`src/rtl/logic_unit_pipe_if.sv`:
```
// Handshake bundle for logic_unit_pipe: operand side and result side.
// master drives operands and out_ready; slave is the logic unit.
interface logic_unit_pipe_if #(
    parameter int WIDTH = 8,
    parameter int CNT_W = 16
);
    logic             in_valid;
    logic             in_ready;
    logic [WIDTH-1:0] a;
    logic [WIDTH-1:0] b;
    logic [2:0]       op;
    logic             acc;
    logic             out_valid;
    logic             out_ready;
    logic [WIDTH-1:0] y;
    logic             zero;
    logic             parity;
    logic             illegal;
    logic [CNT_W-1:0] op_count;

    modport master (
        output in_valid, a, b, op, acc, out_ready,
        input  in_ready, out_valid, y, zero, parity, illegal, op_count
    );

    modport slave (
        input  in_valid, a, b, op, acc, out_ready,
        output in_ready, out_valid, y, zero, parity, illegal, op_count
    );
endinterface

```
`src/rtl/logic_unit_pipe.sv`:
```
// Registered WIDTH-bit bitwise logic stage with accumulate and op counter.
// Define LOGIC_UNIT_EXT_OPS_EN to implement opcodes 4-7 (XOR/NAND/NOR/XNOR).
module logic_unit_pipe #(
    parameter int WIDTH = 8,
    parameter int CNT_W = 16
) (
    input logic clk,
    input logic rst_n,
    logic_unit_pipe_if.slave bus
);
    logic [WIDTH-1:0] y_q;
    logic [WIDTH-1:0] acc_q;
    logic [WIDTH-1:0] a_eff;
    logic [WIDTH-1:0] res;
    logic [CNT_W-1:0] cnt_q;
    logic             valid_q;
    logic             zero_q;
    logic             parity_q;
    logic             ill_q;
    logic             ill;
    logic             accept;

    assign bus.in_ready  = !valid_q || bus.out_ready;
    assign accept        = bus.in_valid && bus.in_ready;
    assign a_eff         = bus.acc ? acc_q : bus.a;

    assign bus.out_valid = valid_q;
    assign bus.y         = y_q;
    assign bus.zero      = zero_q;
    assign bus.parity    = parity_q;
    assign bus.illegal   = ill_q;
    assign bus.op_count  = cnt_q;

    always_comb begin
        res = '0;
        ill = 1'b0;
        unique case (bus.op)
            3'd0: res = a_eff & bus.b;
            3'd1: res = a_eff | bus.b;
            3'd2: res = ~a_eff;
            3'd3: res = a_eff;
`ifdef LOGIC_UNIT_EXT_OPS_EN
            3'd4: res = a_eff ^ bus.b;
            3'd5: res = ~(a_eff & bus.b);
            3'd6: res = ~(a_eff | bus.b);
            3'd7: res = ~(a_eff ^ bus.b);
`else
            // Unsupported ops still complete, with a zero result flagged.
            3'd4, 3'd5, 3'd6, 3'd7: ill = 1'b1;
`endif
            default: res = '0;
        endcase
    end

    always_ff @(posedge clk or negedge rst_n) begin
        if (!rst_n) begin
            valid_q  <= 1'b0;
            y_q      <= '0;
            zero_q   <= 1'b1;
            parity_q <= 1'b0;
            ill_q    <= 1'b0;
            acc_q    <= '0;
            cnt_q    <= '0;
        end else if (accept) begin
            valid_q  <= 1'b1;
            y_q      <= res;
            zero_q   <= ~|res;
            parity_q <= ^res;
            ill_q    <= ill;
            acc_q    <= res;
            if (cnt_q != '1)
                cnt_q <= cnt_q + CNT_W'(1);
        end else if (bus.out_ready) begin
            valid_q  <= 1'b0;
        end
    end
endmodule

```
`src/flat_wrapper.sv`:
```
// flat-port wrapper written by rule: the top's interface ports become plain ports
module logic_unit_pipe_flat 
#(
    parameter int WIDTH = 8,
    parameter int CNT_W = 16
)
  (clk, rst_n, bus_in_valid, bus_a, bus_b, bus_op, bus_acc, bus_out_ready, bus_in_ready, bus_out_valid, bus_y, bus_zero, bus_parity, bus_illegal, bus_op_count);
  logic_unit_pipe_if #(.WIDTH(WIDTH), .CNT_W(CNT_W)) bus_i ();
  input logic clk;
  input logic rst_n;
  input wire logic [$bits(bus_i.in_valid)-1:0] bus_in_valid;
  input wire logic [$bits(bus_i.a)-1:0] bus_a;
  input wire logic [$bits(bus_i.b)-1:0] bus_b;
  input wire logic [$bits(bus_i.op)-1:0] bus_op;
  input wire logic [$bits(bus_i.acc)-1:0] bus_acc;
  input wire logic [$bits(bus_i.out_ready)-1:0] bus_out_ready;
  output wire logic [$bits(bus_i.in_ready)-1:0] bus_in_ready;
  output wire logic [$bits(bus_i.out_valid)-1:0] bus_out_valid;
  output wire logic [$bits(bus_i.y)-1:0] bus_y;
  output wire logic [$bits(bus_i.zero)-1:0] bus_zero;
  output wire logic [$bits(bus_i.parity)-1:0] bus_parity;
  output wire logic [$bits(bus_i.illegal)-1:0] bus_illegal;
  output wire logic [$bits(bus_i.op_count)-1:0] bus_op_count;
  assign bus_i.in_valid = bus_in_valid;
  assign bus_i.a = bus_a;
  assign bus_i.b = bus_b;
  assign bus_i.op = bus_op;
  assign bus_i.acc = bus_acc;
  assign bus_i.out_ready = bus_out_ready;
  assign bus_in_ready = bus_i.in_ready;
  assign bus_out_valid = bus_i.out_valid;
  assign bus_y = bus_i.y;
  assign bus_zero = bus_i.zero;
  assign bus_parity = bus_i.parity;
  assign bus_illegal = bus_i.illegal;
  assign bus_op_count = bus_i.op_count;
  logic_unit_pipe #(.WIDTH(WIDTH), .CNT_W(CNT_W)) u_core (.clk(clk), .rst_n(rst_n), .bus(bus_i));
endmodule
```
`config.mk`:
```
export PLATFORM = ihp-sg13g2
export DESIGN_NAME = logic_unit_pipe_flat
export DESIGN_NICKNAME = d
export VERILOG_FILES = /design/src/rtl/logic_unit_pipe_if.sv /design/src/rtl/logic_unit_pipe.sv /design/src/flat_wrapper.sv
export SDC_FILE = /design/constraint.sdc
export NUM_CORES = 1
export LEC_CHECK = 0
export BUFFER_PORTS_ARGS = -buffer_cell sg13g2_buf_2
export CAP_MARGIN = 15
export CELL_PAD_IN_SITES_DETAIL_PLACEMENT = 1
export CELL_PAD_IN_SITES_GLOBAL_PLACEMENT = 2
export CORE_UTILIZATION = 34
export CTS_CLUSTER_DIAMETER = 150
export DETAILED_ROUTE_END_ITERATION = 7
export GPL_TIMING_DRIVEN = 0
export PLACE_DENSITY_LB_ADDON = 0.1
export SYNTH_ARGS = -nofsm -noshare
export SYNTH_HDL_FRONTEND = slang
export SYNTH_SLANG_ARGS = --single-unit
export TNS_END_PERCENT = 1
```
`constraint.sdc`:
```
create_clock -name clk -period 2.1 [get_ports clk]
set_clock_uncertainty 0.15 [all_clocks]
set_input_delay 0.42 -clock clk [delete_from_list [all_inputs] [get_ports clk]]
set_output_delay 0.42 -clock clk [all_outputs]
set_load 0.05 [all_outputs]
```
==> flow_summary_export.csv, run 1 <==
group,metric,value,unit
synthesis,synthTopCellsByCount,"dfrbpq_1, nor2_1, inv_1",
final_layout,area_growth,18.7,%
timing,max_slew_margin,0.893,
final_layout,post-route-util,0.420,
cts,cts_tree,"done",
cts,cts_resized,0,
cts,postCtsHoldBufs,0,
timing,hold_ws,0.148,ns
drt,drtIter0Drc,47,
synthesis,synth.most_common_cell,"dfrbpq_1",
floorplanning,start_util,0.354,
drt,route.metal3.wl,2880,µm
final_layout,drive_above_1_share,0.264,
timing,fin_crit_sh,0.860,
cts,numCtsBuffers,5,
synthesis,synthesis.area,3240,µm²
synthesis,synth_top_area_frac,0.423,
setup_path,cp_data_required_time,2.02,ns
placement,port_buffers,51,
timing,worst_slew_pin_slew,0.268,ns
timing,tns,0,ns
cts,clk_latency,0.19,ns
final_layout,fin_cells,269,
placement,post-dp-hpwl,5860,µm
cts,cts_setup_buffers,0,
drt,ant_nets,0,
cts,htreeDepth,2,
setup_path,r2r_setup_slack,0.55,ns
synthesis,synthCells,203,
global_routing,grt_start_max_net_pins,9,
drt,metal2Wirelength,4100,µm
synthesis,synth-seq-area-share,0.423,
global_routing,grtUsageTotal,0.0566,
drt,wl_per_cell,26.0,µm
power,peakVddDrop,0.00542,V
final_layout,n_antenna_cell,0,
global_routing,grt.overflow.total,0,
drt,dr_wl_metal4,20,µm
setup_path,endpoint,"u_core.bus.parity",
synthesis,synth.ff_latch_count,28,
global_routing,grt_first_pass_wirelength,11400,µm
cts,cts_root_buffer,"buf_4",
job,drv_cap,0,
timing,drv_fanout,0,
timing,setup_viol,0,
placement,place.gp.congestion,0.495,
cts,clk_path_buf_depth,2,
setup_path,start_kind,"input pin",
floorplanning,nWellTaps,0,
power,power.total,1.56,mW
synthesis,synth_area_leader_cell,"dfrbpq_1",
hold_path,hp-class,"reg2reg",
floorplanning,rows,25,
synthesis,synth_nets,227,
hold_path,min_delay_path_depth,1,
global_routing,first_global_vias,1735,
synthesis,yosys_warnings,1,
drt,drt_first_pass_iters,4,
floorplanning,dieArea,17600,µm²
final_layout,final_net_count,295,
power,p_leak,325,nW
setup_path,critPathMaxFanout,8,
setup_path,critPathKind,"in2reg",
drt,via_per_inst,6.00,
drt,wl,7000,µm
synthesis,synth-main-ff-cell,"dfrbpq_1",
cts,clkSinkCount,28,
timing,finalMaxSlewViolations,0,
setup_path,r2r_start,"u_core.acc_q[1]",
floorplanning,die_x,133,µm
synthesis,ys_top_cells_by_area,"dfrbpq_1, xnor2_1, mux2_2",
setup_path,end_kind,"register",
setup_path,r2r_cells,7,
floorplanning,die_h,133,µm
synthesis,synth.distinct_cells,30,
drt,drc,0,
setup_path,setup.worst_path.start,"bus_op[0]",
power,power.density,405,nW/µm²
drt,vias,1615,
timing,fmax,554,MHz
timing,grt_setup_unrepaired,"false",
cts,clkSlewWorstSetupHoldPaths,0.05,ns
global_routing,antenna_found_initial,0,
setup_path,reg2reg_to,"u_core.bus.parity",
synthesis,syn_area_per_cell,16.0,µm²
setup_path,arrival,1.72,ns
floorplanning,io_pins,53,
outcome,status,"finished clean",
placement,place_inst,264,
timing,hold_viol_final,0,
floorplanning,coreArea,9160,µm²
timing,period_needed,1.81,ns
[how the worst min path moves through the flow]
stage                            start                 endpoint
2_1_floorplan          u_core.bus.zero          u_core.bus.zero
3_3_place_gp    u_core.bus.op_count[5]   u_core.bus.op_count[5]
3_5_place_dp    u_core.bus.op_count[5]   u_core.bus.op_count[5]
4_1_cts         u_core.bus.op_count[5]   u_core.bus.op_count[5]
5_1_grt        u_core.bus.op_count[12]  u_core.bus.op_count[12]
6_report        u_core.bus.op_count[5]   u_core.bus.op_count[5]
[metrics by stage]
step,instance area (µm²),setup WS [ns]
2_1_floorplan,3240,0.411
3_3_place_gp,3710,0.193
3_5_place_dp,3780,0.0526
4_1_cts,3850,0.254
5_1_grt,3850,0.145
6_report,3850,0.294
[cell type report]
type	instances	area [µm²]
repair buffers	61	535
multi-input cells	152	1680
plain buffers	5	98.0
fillers	677	5310
flip-flops and latches	28	1370
inverters	18	98.0
clock buffers	5	72.6
[registers in the layout, summed over array words and instances, names as in the netlist]
| register | count |
|---|---|
| u_core.bus.op_count | 16 |
| u_core.acc_q | 8 |
| u_core.bus.illegal | 1 |
| u_core.bus.out_valid | 1 |
| u_core.bus.parity | 1 |
| u_core.bus.zero | 1 |
[where the power goes]
group	internal (mW)	total, mW	switching (mW)
Combinational	0.165	0.465	0.300
Clock	0.0882	0.196	0.108
Sequential	0.847	0.899	0.0525
[logic make-up (layout without fill, tap and decap cells)]
logic type	Yosys count	in the layout	share of synthesized area
DFF	28	28	0.423
and+or+nand+nor	88	88	0.260
muxes	12	12	0.0716
xor gates and xnor gates	16	16	0.0716
buffers and inverters	23	89	0.0604
AOI/OAI and AO/OA	36	36	0.114
[routing by layer]
metal / vias up / share of wire / track usage
Metal3: 8 / 0.41 / 0.0866
Metal1: 864 / - / -
Metal2: 743 / 0.59 / 0.147
Metal4: 0 / 0.0029 / 0
Metal5: - / 0 / 0
[layout by cell type (no fill, tap or decap), drive strengths merged]
cell type  count
nor3           2
nand3         12
a22oi         10
nand3b         1
or4            1
nand2b        12
o21ai         14
inv           18
and3           1
mux2          12
and4           6
nor2          20
nand4          3
buf           71
xor2           4
dfrbpq        28
and2           2
nand2          9
a21oi          5
a21o           7
xnor2         12
nor4           9
nor2b         10
[worst max-delay path, cell delays in order]
cell      delay (ns)
buf_2           0.07
buf_1           0.09
buf_1           0.15
nand2b_1        0.29
nand2b_1        0.09
a21o_1          0.16
xnor2_1         0.13
xnor2_1         0.15
a21oi_1         0.06
nand3b_1        0.11
Note: power is estimated with default switching activity, not from simulation.
==> inputs of run 2 (changes only) <==
- ABC_AREA: default -> 1
- CORE_UTILIZATION: 34 -> 32
- CTS_CLUSTER_DIAMETER: 150 -> default
- GPL_TIMING_DRIVEN: 0 -> default
==> run 2 against run 1 <==
Maximum frequency decreased by 5.6%; combinational power increased by 4.7%; synthesized area decreased by 2.7%; non-clock buffer count increased by 8; final cell count increased by 11%; setup slack got worse by 0.11 ns; sequential share of layout area increased by 0.68 points; design area decreased by 1.9%; clock-buffer cell count unchanged; register-to-register slack got worse by 0.36 ns; core utilization decreased by 1.6 points.
==> flow_summary_export.csv, run 2 <==
group,metric,value,unit
synthesis,synth.most_common_cell,"nand2_1",
final_layout,post-route-util,0.404,
drt,wl_per_cell,22.9,µm
cts,clkSinkCount,28,
setup_path,arrival,1.83,ns
global_routing,grt_start_max_net_pins,9,
placement,post-dp-hpwl,5720,µm
setup_path,worst_path_max_delay_cell,"dfrbpq_1",
floorplanning,dieArea,18000,µm²
setup_path,critPathMaxFanout,8,
synthesis,synthCells,226,
setup_path,r2r_cells,13,
setup_path,reg2reg_to,"u_core.bus.op_count[6]",
timing,period_needed,1.91,ns
setup_path,critPathKind,"reg2reg",
outcome,status,"finished clean",
drt,drc,0,
drt,drtIter0Drc,67,
global_routing,antenna_found_initial,0,
setup_path,cp_top_family,"simple AND/OR/NAND/NOR gates",
job,drv_cap,0,
timing,fmax,523,MHz
global_routing,first_global_vias,1762,
hold_path,worstHoldStart,"u_core.bus.illegal",
final_layout,n_fill_cell,702,
synthesis,synth.ff_latch_count,28,
floorplanning,rows,25,
timing,tns,0,ns
synthesis,synthTopCellsByCount,"nand2_1, o21ai_1, dfrbpq_1",
power,power.total,1.57,mW
synthesis,ys_top_cells_by_area,"dfrbpq_1, nand2_1, o21ai_1",
global_routing,grt.overflow.total,0,
setup_path,cp_data_required_time,2.02,ns
drt,top_layer_used,"Metal4",
placement,place.gp.congestion,0.490,
setup_path,r2r_start,"u_core.bus.op_count[0]",
synthesis,syn_area_per_cell,14.0,µm²
placement,port_buffers,52,
cts,clk_latency,0.20,ns
timing,fin_crit_sh,0.911,
timing,max_slew_margin,0.857,
timing,hold_viol_final,0,
floorplanning,coreArea,9340,µm²
drt,via_per_inst,5.33,
setup_path,end_kind,"register",
final_layout,n_antenna_cell,0,
drt,dr_wl_metal4,32,µm
cts,cts_tree,"done",
setup_path,cp_cell_sequence,"nand2_2 > nor3_2 > nand4_1 > nor3_2 > nand3_1 > nor3_2 > nand2_2 > nand2_2 > buf_2 > buf_2 > buf_1 > nand2_1 > o21ai_1",
setup_path,r2r_setup_slack,0.19,ns
final_layout,final_net_count,324,
synthesis,yosys_warnings,1,
synthesis,synth_area_leader_cell,"dfrbpq_1",
synthesis,synth-seq-area-share,0.435,
timing,worst_slew_pin_slew,0.358,ns
timing,finalMaxSlewViolations,0,
drt,ant_nets,0,
final_layout,largest_reg_flops,16,
hold_path,min_delay_path_depth,2,
final_layout,fin_cells,298,
cts,cts_root_buffer,"buf_4",
drt,drt_first_pass_iters,5,
placement,place_inst,289,
cts,numCtsBuffers,5,
synthesis,synth.distinct_cells,23,
final_layout,mostFrequentLayoutCell,"buf_2",
global_routing,grt_first_pass_wirelength,11200,µm
synthesis,synth_nets,250,
power,p_leak,335,nW
power,peakVddDrop,0.00277,V
synthesis,synth-main-ff-cell,"dfrbpq_1",
final_layout,drive_above_1_share,0.228,
hold_path,hp-class,"reg2reg",
floorplanning,die_h,134,µm
floorplanning,die_x,134,µm
synthesis,synth_top_area_frac,0.435,
final_layout,layout_common_cells,"buf_2, nand2_1, o21ai_1",
final_layout,area_growth,19.8,%
setup_path,start_kind,"register",
floorplanning,io_pins,53,
floorplanning,start_util,0.338,
drt,route.metal3.wl,3290,µm
cts,clkSlewWorstSetupHoldPaths,0.05,ns
timing,setup_viol,0,
hold_path,hold-path-endpoint,"u_core.bus.illegal",
synthesis,synthesis.area,3160,µm²
power,power.density,416,nW/µm²
timing,drv_fanout,0,
drt,metal2Wirelength,3520,µm
cts,clk_path_buf_depth,2,
setup_path,critPathBufInv,3,
floorplanning,nWellTaps,0,
drt,wl,6830,µm
cts,htreeDepth,2,
drt,vias,1587,
setup_path,slowest_delay,0.24,ns
global_routing,grtUsageTotal,0.0547,
[run 2: power breakdown]
part,switching [mW],internal [mW]
registers,0.0569,0.829
logic,0.319,0.168
clock network,0.111,0.0882
total,0.487,1.09
[run 2: cell type report]
| class | instances | area [µm²] | area share |
|---|---|---|---|
| Multi-Input combinational cell | 168 | 1570 | 0.415 |
| Sequential cell | 28 | 1370 | 0.363 |
| Timing Repair Buffer | 74 | 637 | 0.169 |
| Inverter | 23 | 129 | 0.0341 |
| Clock buffer | 5 | 72.6 | 0.0192 |
[run 2: cells by family (layout without fill, tap and decap cells)]
family,count (synthesis),after routing,share of synthesized area
AO/OA/AOI/OAI,44,44,0.127
XOR/XNOR,20,20,0.0920
buffers and inverters,30,102,0.0679
flip-flops,28,28,0.435
multiplexers,1,1,0.00575
AND/OR/NAND/NOR,103,103,0.273
[run 2: what timing repair did]
item,4_1_cts,5_1_grt
setup buffers,1,3
hold buffers,0,0
endpoints found under the setup margin,1,5
pin swaps,0,2
resized for setup,0,1
[run 2: worst max path at each step]
stage	depth (start not counted)	end	slack, ns	startpoint
3_3_place_gp	12	u_core.bus.op_count[6]	0.14	u_core.bus.op_count[0]
4_1_cts	13	u_core.bus.op_count[6]	0.04	u_core.bus.op_count[1]
3_5_place_dp	13	u_core.bus.op_count[6]	-0.006	u_core.bus.op_count[1]
6_report	13	u_core.bus.op_count[6]	0.19	u_core.bus.op_count[0]
5_1_grt	13	u_core.bus.op_count[6]	-0.02	u_core.bus.op_count[0]
2_1_floorplan	11	u_core.bus.op_count[5]	0.30	u_core.bus.op_count[0]
[run 2: through the flow]
step,hold WS (ns),cell area (µm²),setup slack [ns]
2_1_floorplan,0.271,3160,0.303
3_3_place_gp,0.148,3670,0.140
3_5_place_dp,0.147,3680,-0.00604
4_1_cts,0.162,3760,0.0430
5_1_grt,0.186,3780,-0.0208
6_report,0.157,3780,0.187
[run 2: metal layers]
layer / global-route usage / vias to the layer above
Metal2: 0.127 / 693
Metal4: 0 / 0
Metal3: 0.0950 / 3
Metal1: - / 891
Metal5: 0 / -
[run 2: worst reg2reg max path: cells and delay by family, from the launching register on]
family	cells	stage delay (ns)
AO/OA/AOI/OAI	1	0.04
flip-flops	1	0.24
buffers and inverters	3	0.32
AND/OR/NAND/NOR	9	1.04
==> inputs of run 3 (changes only) <==
- ABC_AREA: 1 -> default
- CORE_UTILIZATION: 32 -> 34
==> run 3 against run 2 <==
Clock power decreased by 3%; maximum frequency rose by 12%; via count up 0.25%; flip-flop and latch count unchanged; final cell count down 10%; sequential power up 2%; routed wire length rose by 2.1%; critical path depth shrank 5; combinational power shrank 6.0%; clock-buffer cell count unchanged; sequential share of layout area unchanged.
==> flow_summary_export.csv, run 3 (same netlist as run 1, synthesis figures left out) <==
group,metric,value,unit
outcome,status,"finished clean",
drt,wl_per_cell,26.1,µm
final_layout,multiInputGateArea,1680,µm²
setup_path,critPathMaxFanout,8,
timing,finalMaxSlewViolations,0,
floorplanning,io_pins,53,
setup_path,r2r_start,"u_core.acc_q[1]",
drt,wl,6980,µm
drt,drc,0,
floorplanning,coreArea,9160,µm²
drt,ant_nets,0,
cts,cts_setup_buffers,0,
setup_path,critPathKind,"in2reg",
cts,clkSlewWorstSetupHoldPaths,0.05,ns
floorplanning,rows,25,
timing,drv_fanout,0,
drt,metal2Wirelength,3950,µm
power,p_leak,328,nW
placement,post-dp-hpwl,5710,µm
power,pwr-share-seq,0.579,
power,power.density,411,nW/µm²
drt,vias,1591,
timing,fmax,583,MHz
drt,dr_wl_metal4,25,µm
final_layout,post-route-util,0.412,
global_routing,grt_start_max_net_pins,9,
cts,postCtsHoldBufs,0,
setup_path,cp_data_required_time,2.03,ns
power,peakVddDrop,0.00295,V
timing,hold_viol_final,0,
drt,top_layer_used,"Metal4",
setup_path,end_kind,"register",
floorplanning,die_h,133,µm
final_layout,drive_above_1_share,0.262,
drt,route.metal3.wl,3000,µm
timing,setup_viol,0,
cts,clkSinkCount,28,
drt,drtIter0Drc,66,
final_layout,n_antenna_cell,0,
hold_path,min_delay_path_depth,1,
cts,htreeDepth,2,
timing,grt_setup_unrepaired,"false",
placement,port_buffers,52,
job,drv_cap,0,
hold_path,hp-class,"reg2reg",
power,power.share.combinational,0.295,
timing,fin_crit_sh,0.817,
floorplanning,nWellTaps,0,
power,power.total,1.55,mW
floorplanning,start_util,0.354,
final_layout,final_net_count,293,
placement,place.gp.congestion,0.494,
cts,clk_path_buf_depth,2,
drt,via_per_inst,5.96,
power,p_clk_frac,0.126,
global_routing,grtUsageTotal,0.0556,
floorplanning,die_x,133,µm
power,sw_frac_of_total,0.295,
global_routing,first_global_vias,1792,
final_layout,n_fill_cell,669,
final_layout,mostFrequentLayoutCell,"buf_2",
timing,period_needed,1.72,ns
final_layout,largest_reg_flops,16,
global_routing,grt_first_pass_wirelength,11000,µm
floorplanning,dieArea,17600,µm²
setup_path,setup.worst_path.start,"bus_acc",
timing,max_slew_margin,0.905,
setup_path,start_kind,"input pin",
setup_path,arrival,1.64,ns
global_routing,antenna_found_initial,0,
timing,tns,0,ns
final_layout,area_growth,16.5,%
power,p_sw,0.458,mW
drt,drt_first_pass_iters,4,
global_routing,grt.overflow.total,0,
hold_path,worstHoldStart,"u_core.bus.op_count[4]",
power,internal-power,1.09,mW
timing,worst_slew_pin_slew,0.238,ns
cts,cts_root_buffer,"buf_4",
cts,cts_resized,0,
setup_path,r2r_cells,7,
final_layout,layout_common_cells,"buf_2, dfrbpq_1, nor2_1",
cts,clk_latency,0.19,ns
final_layout,regArea,1370,µm²
cts,cts_tree,"done",
cts,numCtsBuffers,5,
## run 3: power groups by stage
stage               registers [mW]  logic, mW  clock network, mW
floorplan                     1.05      0.175                  0
global placement             0.913      0.460                  0
detailed placement           0.913      0.463                  0
CTS                          0.903      0.465              0.204
global route                 0.911      0.496              0.224
finish                       0.900      0.458              0.195
## run 3: layer usage
metal   vias to the layer above  track usage
Metal2                      721        0.142
Metal5                        -            0
Metal1                      861            -
Metal4                        0            0
Metal3                        9       0.0870
## run 3: cell type report
cell class              instances  share of cell area
flip-flops and latches         28               0.363
clock buffers                   5              0.0192
repair buffers                 64               0.148
multi-input cells             152               0.444
inverters                      18              0.0259
## run 3: worst max-delay path, cell delays in order
cell and delay [ns]:
buf_2 0.13, mux2_2 0.24, and4_1 0.12, nor4_2 0.14, nand4_1 0.23, or4_1 0.21
a21oi_1 0.08, nand3b_1 0.08
## run 3: through the flow
| stage | hold slack [ns] | cell area (µm²) | setup WS [ns] | instances |
|---|---|---|---|---|
| 2_1_floorplan | 0.149 | 3240 | 0.411 | 203 |
| 3_3_place_gp | 0.129 | 3710 | 0.224 | 262 |
| 3_5_place_dp | 0.132 | 3710 | 0.169 | 262 |
| 4_1_cts | 0.146 | 3780 | 0.381 | 267 |
| 5_1_grt | 0.162 | 3780 | 0.304 | 267 |
| 6_report | 0.140 | 3780 | 0.384 | 267 |
## run 3: worst paths after layout
kind	endpoint	slack (ns)
worst min register to register	u_core.bus.op_count[4]	0.14
max in group asynchronous	u_core.acc_q[0]	1.07
worst min-delay path	u_core.bus.op_count[4]	0.14
worst max-delay path	u_core.bus.parity	0.38
worst max register to register	u_core.bus.parity	0.61
min in group asynchronous	u_core.bus.op_count[14]	0.27
